==> config.mk <==
export PLATFORM = ihp-sg13g2
export DESIGN_NAME = epg_design
export DESIGN_NICKNAME = d
export VERILOG_FILES = /design/src/rtl/epg_design.sv
export SDC_FILE = /design/constraint.sdc
export NUM_CORES = 1
export LEC_CHECK = 0
export ABC_AREA = 1
export BUFFER_PORTS_ARGS = -buffer_cell sg13g2_buf_2
export CAP_MARGIN = 15
export CORE_AREA = 18 18 81 84
export CTS_CLUSTER_DIAMETER = 200
export DETAILED_ROUTE_END_ITERATION = 7
export DIE_AREA = 0 0 99 102
export SLEW_MARGIN = 20
export SYNTH_ARGS = -nofsm -noshare
export SYNTH_HDL_FRONTEND = slang
export SYNTH_SLANG_ARGS = --single-unit
==> constraint.sdc <==
create_clock -name clk -period 1.6 [get_ports clk]
set_input_delay 0.24 -clock clk [delete_from_list [all_inputs] [get_ports clk]]
set_output_delay 0.24 -clock clk [all_outputs]
set_load 0.05 [all_outputs]
==> src/rtl/epg_design.sv <==
// Registered even/odd parity generator.
// Accepts one data word per clock when in_valid is high and presents, one
// cycle later, the parity bit, the {P, A} codeword and the popcount of A.
//
// Handshake: valid-only streaming, with no ready/backpressure.
// - A word is taken on every rising edge where in_valid=1.
// - The edge that takes a word raises out_valid for exactly one cycle,
//   together with the matching P, code_out and ones_count.
// - An edge with in_valid=0 drops out_valid and leaves the data outputs
//   holding the last accepted word.
// - A and odd_sel are ignored whenever in_valid=0.
module epg_design #(
  parameter int WIDTH = 8,
  parameter int CNT_W = 7
) (
  input  logic             clk,
  input  logic             rst,
  input  logic [WIDTH-1:0] A,
  input  logic             in_valid,
  input  logic             odd_sel,
  output logic             P,
  output logic             out_valid,
  output logic [WIDTH:0]   code_out,
  output logic [CNT_W-1:0] ones_count
);

  logic             p_q,         p_d;
  logic             out_valid_q, out_valid_d;
  logic [WIDTH:0]   code_q,      code_d;
  logic [CNT_W-1:0] ones_q,      ones_d;

  logic             parity;
  logic [CNT_W-1:0] pop;

  // Parity and popcount of the incoming word. These feed only the
  // registers, so there is no combinational path from A to an output.
  always_comb begin
    parity = (^A) ^ odd_sel;
    pop    = '0;
    for (int i = 0; i < WIDTH; i++) begin
      pop = pop + CNT_W'(A[i]);
    end
  end

  // Next-state: load a new result on an accepted word, otherwise hold.
  always_comb begin
    p_d         = p_q;
    code_d      = code_q;
    ones_d      = ones_q;
    out_valid_d = in_valid;
    if (in_valid) begin
      p_d    = parity;
      code_d = {parity, A};
      ones_d = pop;
    end
  end

  // Output registers. The asynchronous reset also discards a result that
  // has been accepted but not yet seen downstream.
  always_ff @(posedge clk or posedge rst) begin
    if (rst) begin
      p_q         <= 1'b0;
      out_valid_q <= 1'b0;
      code_q      <= '0;
      ones_q      <= '0;
    end else begin
      p_q         <= p_d;
      out_valid_q <= out_valid_d;
      code_q      <= code_d;
      ones_q      <= ones_d;
    end
  end

  assign P          = p_q;
  assign out_valid  = out_valid_q;
  assign code_out   = code_q;
  assign ones_count = ones_q;

endmodule

# Word level (Yosys, flattened, before mapping)
# Index checks and enable logic that the tools add are counted.
[word_totals]
reg_bits = 18
out_inout_bits = 18
elab_cells = 13
[op_classes]
add_sub_neg = 7
n_bitwise = 1
n_reduce_logical = 1
[op_table]
columns = ["cell", "n"]
rows = [
  ["8-bit XOR reduction", 1],
  ["6-bit by 1-bit adder with 7-bit output", 1],
  ["7-bit by 1-bit adder with 7-bit output", 1],
  ["5-bit by 1-bit adder with 6-bit output", 1],
  ["4-bit by 1-bit adder with 5-bit output", 1],
  ["3-bit by 1-bit adder with 4-bit output", 1],
  ["2-bit by 1-bit adder with 3-bit output", 1],
  ["1-bit by 1-bit adder with 2-bit output", 1],
  ["1-bit bitwise XOR", 1],
]

# Logic depth before layout (Yosys ltp)
# Gate-level depths: netlist of run 1.
[logic_depth]
word_depth = 7
mapped_depth = 18
mapped_depth_nobuf = 18

# Worst setup path after synthesis of run 1
# OpenSTA, ideal clock, no wires.
[synth_timing]
path_type = "in2reg"
start = "input port A[0]"
end = "register ones_q[2] (netlist: ones_count[2])"
setup_ns = 0.118
arrival_time_ns = 1.137
required_ns = 1.482
setup_slack_ns = 0.345
cell_stages = 14
n_path_buf = 0
path_cell_list = "inv_2 > nand2_2 > nand3_1 > nand3_1 > nand3_1 > nand2_1 > nand2_2 > nand3_1 > nand3_1 > inv_2 > nand2_1 > nand2b_2 > nand2_2 > nand2_2"
[synth_via]
elab_chain_len = 7
[synth_lines]
columns = ["item", "line", "rtl"]
rows = [
  ["from (decl)", "18", "input logic [WIDTH-1:0] A,"],
  ["1-bit by 1-bit adder with 2-bit output", "41", "pop = pop + CNT_W'(A[i]);"],
  ["2-bit by 1-bit adder with 3-bit output", "41", ""],
  ["3-bit by 1-bit adder with 4-bit output", "41", ""],
  ["4-bit by 1-bit adder with 5-bit output", "41", ""],
  ["5-bit by 1-bit adder with 6-bit output", "41", ""],
  ["6-bit by 1-bit adder with 7-bit output", "41", ""],
  ["7-bit by 1-bit adder with 7-bit output", "41", ""],
  ["to (signal assigned)", "70", "ones_q <= ones_d;"],
  ["to (decl)", "30", "logic [CNT_W-1:0] ones_q, ones_d;"],
]
# Every way passes these cells.
# A chain may end at the register's enable or synchronous reset.

# Final worst setup path of run 1
[layout_timing]
start = "input port A[1]"
end = "register ones_q[2] (netlist: ones_count[2])"
# Same word-level chain as after synthesis.

==> results.txt, run 1 <==
The most numerous cell type found on the critical path is nand3_1. The horizontal die dimension came out at between 90 and 100 um. The synthesis-stage register bit count came out at 14.

The post-synth design cell area is ~1400 sq um. Synthesis produced a netlist whose cell count is 96. Entering global routing, the biggest net connects 9 pins. The number of placed I/O pins came out at 30. The clock transition at the registers of the reported paths is about 0.080 ns. The part of the Yosys area used for sequential elements came out at roughly 50%. The first-pass GRT wire length is 4154 um. Setup total negative slack on the finished layout was measured at 0 ns. Buffers added to address setup during post-CTS repair amount to 0. Summed over all cells, the static leakage comes to ~0.15 uW. The number of failing hold endpoints at the final stage came to 0. The final weighted congestion in routability-driven placement is 0.4894. After detailed routing, the number of vias per cell comes to ~5.2. The initial utilization of the core area, before any placement, comes to 34.66%. The number of filler cells placed in the layout is between 200 and 300. The number of violations of the max-capacitance limit came out at 0. The share of the synthesized area in the top cell type came out at between 40% and 50%.

The tree is rooted in a buf_2. The maximum fanout encountered on the critical timing path came out at 3. The count of hold buffers inserted by post-cts repair came out at 0.

The count of cell types in the netlist is 20. Relative to the synthesized area, the layout overhead comes to 18.93%. The share of cells above drive strength 1 came out at 34.40%.

Between clock sinks in the finished design, the worst skew comes to 0 ns. Summed over all layers, the routed wires come to ~2600 um. The number of diodes added for antenna fixing is 0.

The worst pin sits at a relative slew slack of roughly nine tenths. Setup repair after global routing left no endpoint under its margin. The peak ir drop on the vdd network is roughly 3.3 mV. Summing all non-filler instances in the final layout gives an area of ~1700 sq um.

The worst setup path is launched from an input port. The die is 102 um tall. The vias after detailed routing is around 640. The largest individual stage delay along the critical path comes from the cell nand3_1. The total number of clock tree sinks is 14. The remaining antenna violation count came out at 0.

The total overflow reported by the global router is 0. The upper clock frequency limit came out at 0.7760 GHz. The total routing usage reported by global routing came out at 3.838%.

Before antenna repair, the detailed router went through 4 iterations. The sum of net half-perimeters after detailed placement is about 2100 um. The sum of Metal4 wire segment lengths after detailed routing is between 20 and 30 um. The number of tap cells inserted came out at 0. The TritonCTS buffer count came out at 3.

The actual slew at the worst max-slew pin is ~0.25 ns. The area enclosed by the die boundary is a little over 10000 sq um. The longest clock path from root to sink contains 2 buffers.

The DRC violation count after routing came out at 0. The warning count from the yosys run is 1. The flow ran to the end, and the final reports show no timing, DRC or antenna violations. Sorting the synthesized cells by area gives the leading types as dfrbpq_1, nand2_1, a21oi_1. Wire segments on Metal3 add up to approximately 1100 um in the final route. The max-fanout violation count came to 0.

The port buffer count came out at 26. The total area inside the core boundary comes to roughly 4000 sq um. In this run the number of H-tree levels came out at 1. The worst hold path belongs to the class input port to flip-flop. The arrival time at the worst endpoint came out at roughly 1.4 ns.

The number of DRC markers after the initial detailed-route iteration is 35. The detailed-routing wirelength on Metal2 came out at approximately 1400 um. TritonCTS built the clock tree.

The number of slew-limit violations in the final report came out at 0. The number of antenna violations at the first check in global routing was 0. The power density of the placed cells came out at 510.2 nW/um^2.

The setup path with the least slack is of type input port to flip-flop. The mean instance size in the synthesized netlist is ~14 sq um. In this run the core area contains 17 standard-cell rows. The number of global-route vias before repair is about 670. The setup-violating endpoint count in the final report came out at 0. The final layout net count came out at about 140.

The cell type with the highest aggregate area in the netlist is dfrbpq_1. The placement-stage cell area came out at 1626 sq um. The data required time at the worst endpoint came out at around 1.7 ns.

The time the worst path needs with I/O delays and setup came out at about 1.3 ns. The largest incremental delay on the critical path is around 0.17 ns. The sort of element at the end of the critical path is a flip-flop. The post-route total power is between 800 and 900 uW. The number of cells upsized or downsized after cts came out at 0. The later pin in the worst-skew pair is clocked with a latency of about 0.18 ns. Traced cell by cell, the critical path runs through buf_2, nand2_2, nand3_1, nand3_1, nand3_1, nand2_1, nand2_2, nand3_1, nand3_1, inv_2, nand2_1, nand2b_2, nand2_2, nand2_2. The average routed wire per standard cell came out at about 21 um. The part of the cycle the worst path needs is approximately four fifths.
cell usage after synthesis:
cell type and count:
inv_4 1, buf_1 6, o21ai_1 3, tielo 1
nor2_1 10, nor2b_2 1, nand3_1 7, nand2b_2 1
and2_1 1, xnor2_1 2, inv_2 2, dfrbpq_1 14
nand2_1 13, a21oi_1 9, nor3_2 1, a21oi_2 1
mux2_1 2, inv_1 13, nand2_2 7, nand2b_1 1
flip-flops by register name, summed over array words and instances, names as in the netlist:
signal,cells
P,1
code_out,8
out_valid,1
ones_count,4
cells in the final DEF, fill, tap and decap left out, types with 3 or more instances in the layout:
master / n
buf_2: 29
nand2_2: 7
buf_1: 4
tielo: 3
a21oi_1: 9
nand3_1: 7
inv_1: 13
nand2_1: 13
nor2_1: 10
dfrbpq_1: 14
o21ai_1: 3
final timing paths:
path	slack, ns	to	start	cells after the start
worst max-delay path	0.31	ones_count[2]	A[1]	14
worst min-delay path	0.21	P	odd_sel	2
worst max register to register	1.05	P	P	3
worst min register to register	0.31	ones_count[0]	ones_count[0]	2
max in group asynchronous	0.89	code_out[4]	rst	3
min in group asynchronous	0.40	code_out[7]	rst	2
routing by layer:
metal | share of wire [%] | up-vias | track usage, %
Metal2 | 55 | 278 | 10.20
Metal1 | - | 358 | -
Metal4 | 1.0 | 0 | 0
Metal3 | 43 | 8 | 5.611
Metal5 | 0 | - | 0
final cells by class:
type | count | area, sq um | share of cell area, %
tie | 3 | 21.77 | 1.317
clock buffer | 3 | 27.22 | 1.647
timing repair buffer | 30 | 264.9 | 16.03
inverter | 16 | 96.16 | 5.818
multi-input combinational | 59 | 557.0 | 33.70
sequential | 14 | 685.8 | 41.49
stage by stage:
| step | setup slack, ns | cells | utilization, % | hold WS [ns] |
|---|---|---|---|---|
| after global placement | 0.1714 | 122 | 40.54 | 0.2847 |
| after CTS | 0.3188 | 125 | 41.22 | 0.2076 |
| after floorplan | 0.3449 | 98 | - | 0.2722 |
| after global routing | 0.1780 | 125 | 41.22 | 0.2046 |
| after detailed placement | 0.1318 | 122 | 40.54 | 0.2832 |
| final | 0.3113 | 125 | 41.22 | 0.2132 |
worst max-delay path: cells and delay by family:
kind                   cells  cell delay [ns]
buffers and inverters      2             0.15
AND/OR/NAND/NOR           12             0.96
kinds of logic (layout without fill, tap and decap cells):
logic type	count (synthesis)	in the layout	share of synthesized area [%]
other	1	3	0.5222
multiplexers	2	2	2.611
AND/OR/NAND/NOR	42	42	26.50
flip-flops	14	14	49.35
buffers and inverters	22	49	10.05
AO/OA/AOI/OAI	13	13	8.877
XOR/XNOR	2	2	2.089
power breakdown:
group	internal (uW)	total, uW	switching [uW]
clock	38.0	111	72.8
sequential	504	516	11.7
combinational	66.6	216	150
total	609	843	234
Power figures use the tool's default switching activity.
==> inputs of run 2 (changes only) <==
--- a/config.mk
+++ b/config.mk
@@ -5,13 +5,14 @@
 export SDC_FILE = /design/constraint.sdc
 export NUM_CORES = 1
 export LEC_CHECK = 0
-export ABC_AREA = 1
+export ABC_AREA = 0
 export BUFFER_PORTS_ARGS = -buffer_cell sg13g2_buf_2
 export CAP_MARGIN = 15
 export CORE_AREA = 18 18 81 84
 export CTS_CLUSTER_DIAMETER = 200
 export DETAILED_ROUTE_END_ITERATION = 7
 export DIE_AREA = 0 0 99 102
+export PLACE_DENSITY = 0.66
 export SLEW_MARGIN = 20
 export SYNTH_ARGS = -nofsm -noshare
 export SYNTH_HDL_FRONTEND = slang
==> constraint.sdc (replaced) <==
create_clock -name clk -period 1.2 [get_ports clk]
set_input_delay 0.18 -clock clk [delete_from_list [all_inputs] [get_ports clk]]
set_output_delay 0.18 -clock clk [all_outputs]
set_load 0.05 [all_outputs]
==> run 2 against run 1 <==
Net effect: power is 54% higher; core utilization is 6.9 points higher; hold slack better by 0.010 ns; clock power is 20% higher; sequential power is 41% higher; critical path type unchanged; critical endpoint unchanged; largest cell class is now multi-input gates.
==> results.txt, run 2 <==
The number of global-route vias before repair is 767 (+14%). The multiplexer share of the synthesized area was 17.51% (+15 points). The leakage power summed over all cells came to 0.1366 uW (-9.7%). The total overflow reported by the global router was 0 (unchanged).

The data required time at the worst endpoint came out at 1.24 ns (-0.43 ns). The remaining antenna violation count is 0 (unchanged). The number of slew-limit violations in the final report came out at 0 (unchanged). The worst setup slack after placement is -0.1566 ns (-0.2884 ns). The vias after detailed routing came out at 717 (+11%). The post-synthesis instance total came to 92 (-4.2%). The share of the synthesized area in the top cell type is 42.71% (-6.6 points). The slowest stage of the critical path belongs to the cell mux2_2. The average routed wire per standard cell was 21.70 um (+4.8%). The sequential cell area is 685.8 sq um (unchanged). The vertical die dimension came to 102 um (unchanged). The number of failing hold endpoints at the final stage is 0 (unchanged). The worst setup path is of the input port to flip-flop kind. The largest net degree at the start of global routing came out at 9 (unchanged). The port buffer count came to 26 (unchanged). The setup-violating endpoint count in the final report came out at 0 (unchanged). Sorting the synthesized cells by area gives the leading types as dfrbpq_1, mux2_1, xnor2_1. The warning count from the yosys run is 1 (unchanged). The compound-gate portion of the synthesized area is 8.023% (-0.85 points). The share of synthesized cell area in and, or, nand and nor gates came out at 17.06% (-9.4 points). The synthesis-stage register bit count came to 14 (unchanged). The DRC violation count after routing is 0 (unchanged). The top cell types in the final layout, fill and taps aside, are buf_2, buf_1, dfrbpq_1. The starting density of the core came out at 40.05% (+5.4 points).

The top flip-flop cell by instance count after synthesis is dfrbpq_1. The length of the first detailed-routing pass in iterations was 4 (unchanged). The number of cell rows is 17 (unchanged). The count of cell types in the netlist is 26 (+30%). Derived from the worst setup path, the maximum achievable clock frequency is 0.8874 GHz. The clock skew is 0 ns (unchanged).

The final weighted congestion in routability-driven placement was 0.4696 (-4.0%). The final layout net count was 146 (+5.0%). The post-synth design cell area is 1606 sq um (+16%).

The number of violations of the max-capacitance limit is 0 (unchanged). The number of tap cells inserted came to 0 (unchanged). The via-per-instance ratio is 5.432 (+5.4%). The worst setup path is captured at a flip-flop. The arrival time at the worst endpoint is 1.16 ns (-0.20 ns).

The power density of the placed cells was 671.3 nW/um^2 (+32%). Dividing the final minimum period by the clock period gives ~94%. Setup repair after global routing left no endpoint under its margin.

The finished layout cell area is 1929 sq um (+17%). The part of the Yosys area used for sequential elements came out at 42.71% (-6.6 points). The number of diodes added for antenna fixing is 0 (unchanged). The largest incremental delay on the critical path came to 0.19 ns (+0.02 ns). The total routing usage reported by global routing came to 4.099% (+0.26 points).

The area enclosed by the die boundary was 10100 sq um (unchanged). The placement-stage cell area was 1885 sq um (+16%). The total number of clock tree sinks came out at 14 (unchanged). The total area of multi-input combinational cells came to 814.7 sq um (+46%).

The final setup slack of the worst path came out at 0.07310 ns (-0.2382 ns). After layout, the minimum clock period comes to approximately 1.1 ns. The number of buffers on the longest clock path came to 2 (unchanged). The max-fanout violation count was 0 (unchanged). The peak ir drop on the vdd network came out at 1.558 mV (-53%).

The worst-case reg-to-reg path depth came out at 2 (-1). The cell sitting at the root of the clock tree is a buf_2. The main combinational cell family by area after synthesis is multiplexers. Yosys instantiated no cell more often than dfrbpq_1. The share of cells above drive strength 1 came out at 27.27% (-7.1 points). The number of placed I/O pins was 30 (unchanged). The clock latency on the worst-skew pair came out at 0.17 ns (about the same).

The maximum fanout encountered on the critical timing path came out at 5 (+2). The clock transition at the registers of the reported paths came to 0.07 ns (about the same). The flow ran to the end, and the final reports show no timing, DRC or antenna violations. The commonest cells after synthesis are dfrbpq_1, mux2_1, nor2_1, xnor2_1, nand2_1. The number of stages on the worst hold path was 2 (unchanged).

TritonCTS built the clock tree. The number of levels the H-tree was split into is 1 (unchanged). The critical path goes through buf_2, xnor2_1, xnor2_1, buf_2, buf_1, mux2_2, nor3_1, a221oi_1, a221oi_1. The flip-flop count of the largest register, all copies and words added was 8 (unchanged). The first-pass GRT wire length came out at 4608 um (+11%). The tightest min-delay check is of the input port to flip-flop type. The cell type with the highest aggregate area in the netlist is dfrbpq_1. The mean instance size in the synthesized netlist was 17.45 sq um (+21%). The horizontal die dimension came out at 99 um (unchanged). The number of filler cells placed in the layout is 254 (-6.6%). The library cell used most frequently in the layout, excluding fill and tap cells, is buf_2. The actual slew at the worst max-slew pin was 0.2198 ns (-0.02627 ns). The TritonCTS buffer count was 3 (unchanged). The area growth from synthesis to final layout is 20.11%. The xor/xnor cell area share of the yosys netlist came out at 8.136% (+6.0 points). The number of cells upsized or downsized after cts came out at 0 (unchanged).

The tightest slew margin relative to the limit came out at 91.23% (+1.0 points). The area of the placeable core came to 4010 sq um (unchanged). The post-detailed-routing wire length came to 2864 um (+11%). STA classifies the critical path startpoint as an input port. The number of DRC markers after the initial detailed-route iteration is 42 (+20%). The sum of net half-perimeters after detailed placement is 2449 um (+15%). The number of antenna violations at the first check in global routing came out at 0 (unchanged).
[run 2: cell type report]
class / count / area share [%]
Sequential cell: 14 / 35.56
Timing Repair Buffer: 43 / 18.81
Tie cell: 3 / 1.129
Clock buffer: 3 / 1.411
Multi-Input combinational cell: 66 / 42.24
Inverter: 3 / 0.8467
[run 2: final timing paths]
kind	slack [ns]	endpoint	from
worst max-delay path	0.07	ones_count[2]	A[1]
worst min-delay path	0.22	ones_count[2]	in_valid
worst max register to register	0.75	ones_count[2]	ones_count[2]
worst min register to register	0.32	ones_count[2]	ones_count[2]
max in group asynchronous	0.64	ones_count[0]	rst
min in group asynchronous	0.37	code_out[3]	rst
[run 2: power breakdown]
group | switching (uW) | total, uW | internal (uW)
clock network | 82.6 | 133 | 50.2
registers | 25.0 | 727 | 702
logic | 270 | 435 | 165
[run 2: cells by family (layout without fill, tap and decap cells)]
family | count (synthesis) | in the layout
buffers and inverters | 11 | 49
flip-flops | 14 | 14
AND/OR/NAND/NOR | 30 | 30
other | 1 | 3
multiplexers | 15 | 15
XOR/XNOR | 9 | 9
AO/OA/AOI/OAI | 12 | 12
[run 2: routing by layer]
metal	GRT usage [%]	routed length, um
Metal5	0	0
Metal4	0	25
Metal3	5.611	1119
Metal2	11.38	1718
[run 2: timing repair]
action | 4_1_cts | 5_1_grt
setup buffers | 0 | 2
hold buffers | 0 | 0
endpoints found under the setup margin | 0 | 4
[run 2: critical path: cells and delay by family]
family | cells | cell delay, ns
and+or+nand+nor | 1 | 0.11
AOI/OAI and AO/OA | 2 | 0.19
buffers and inverters | 3 | 0.28
muxes | 1 | 0.19
xor gates and xnor gates | 2 | 0.20
[run 2: per-stage QoR]
step	std cells	hold WS, ns	setup TNS [ns]	util [%]	total power [uW]
floorplan	94	0.2122	0	-	1046
global placement	127	0.2863	-0.4158	47.01	1162
detailed placement	127	0.3074	-0.6218	47.01	1175
CTS	130	0.2252	0	47.69	1300
global route	132	0.2229	0	48.10	1355
finish	132	0.2235	0	48.10	1295
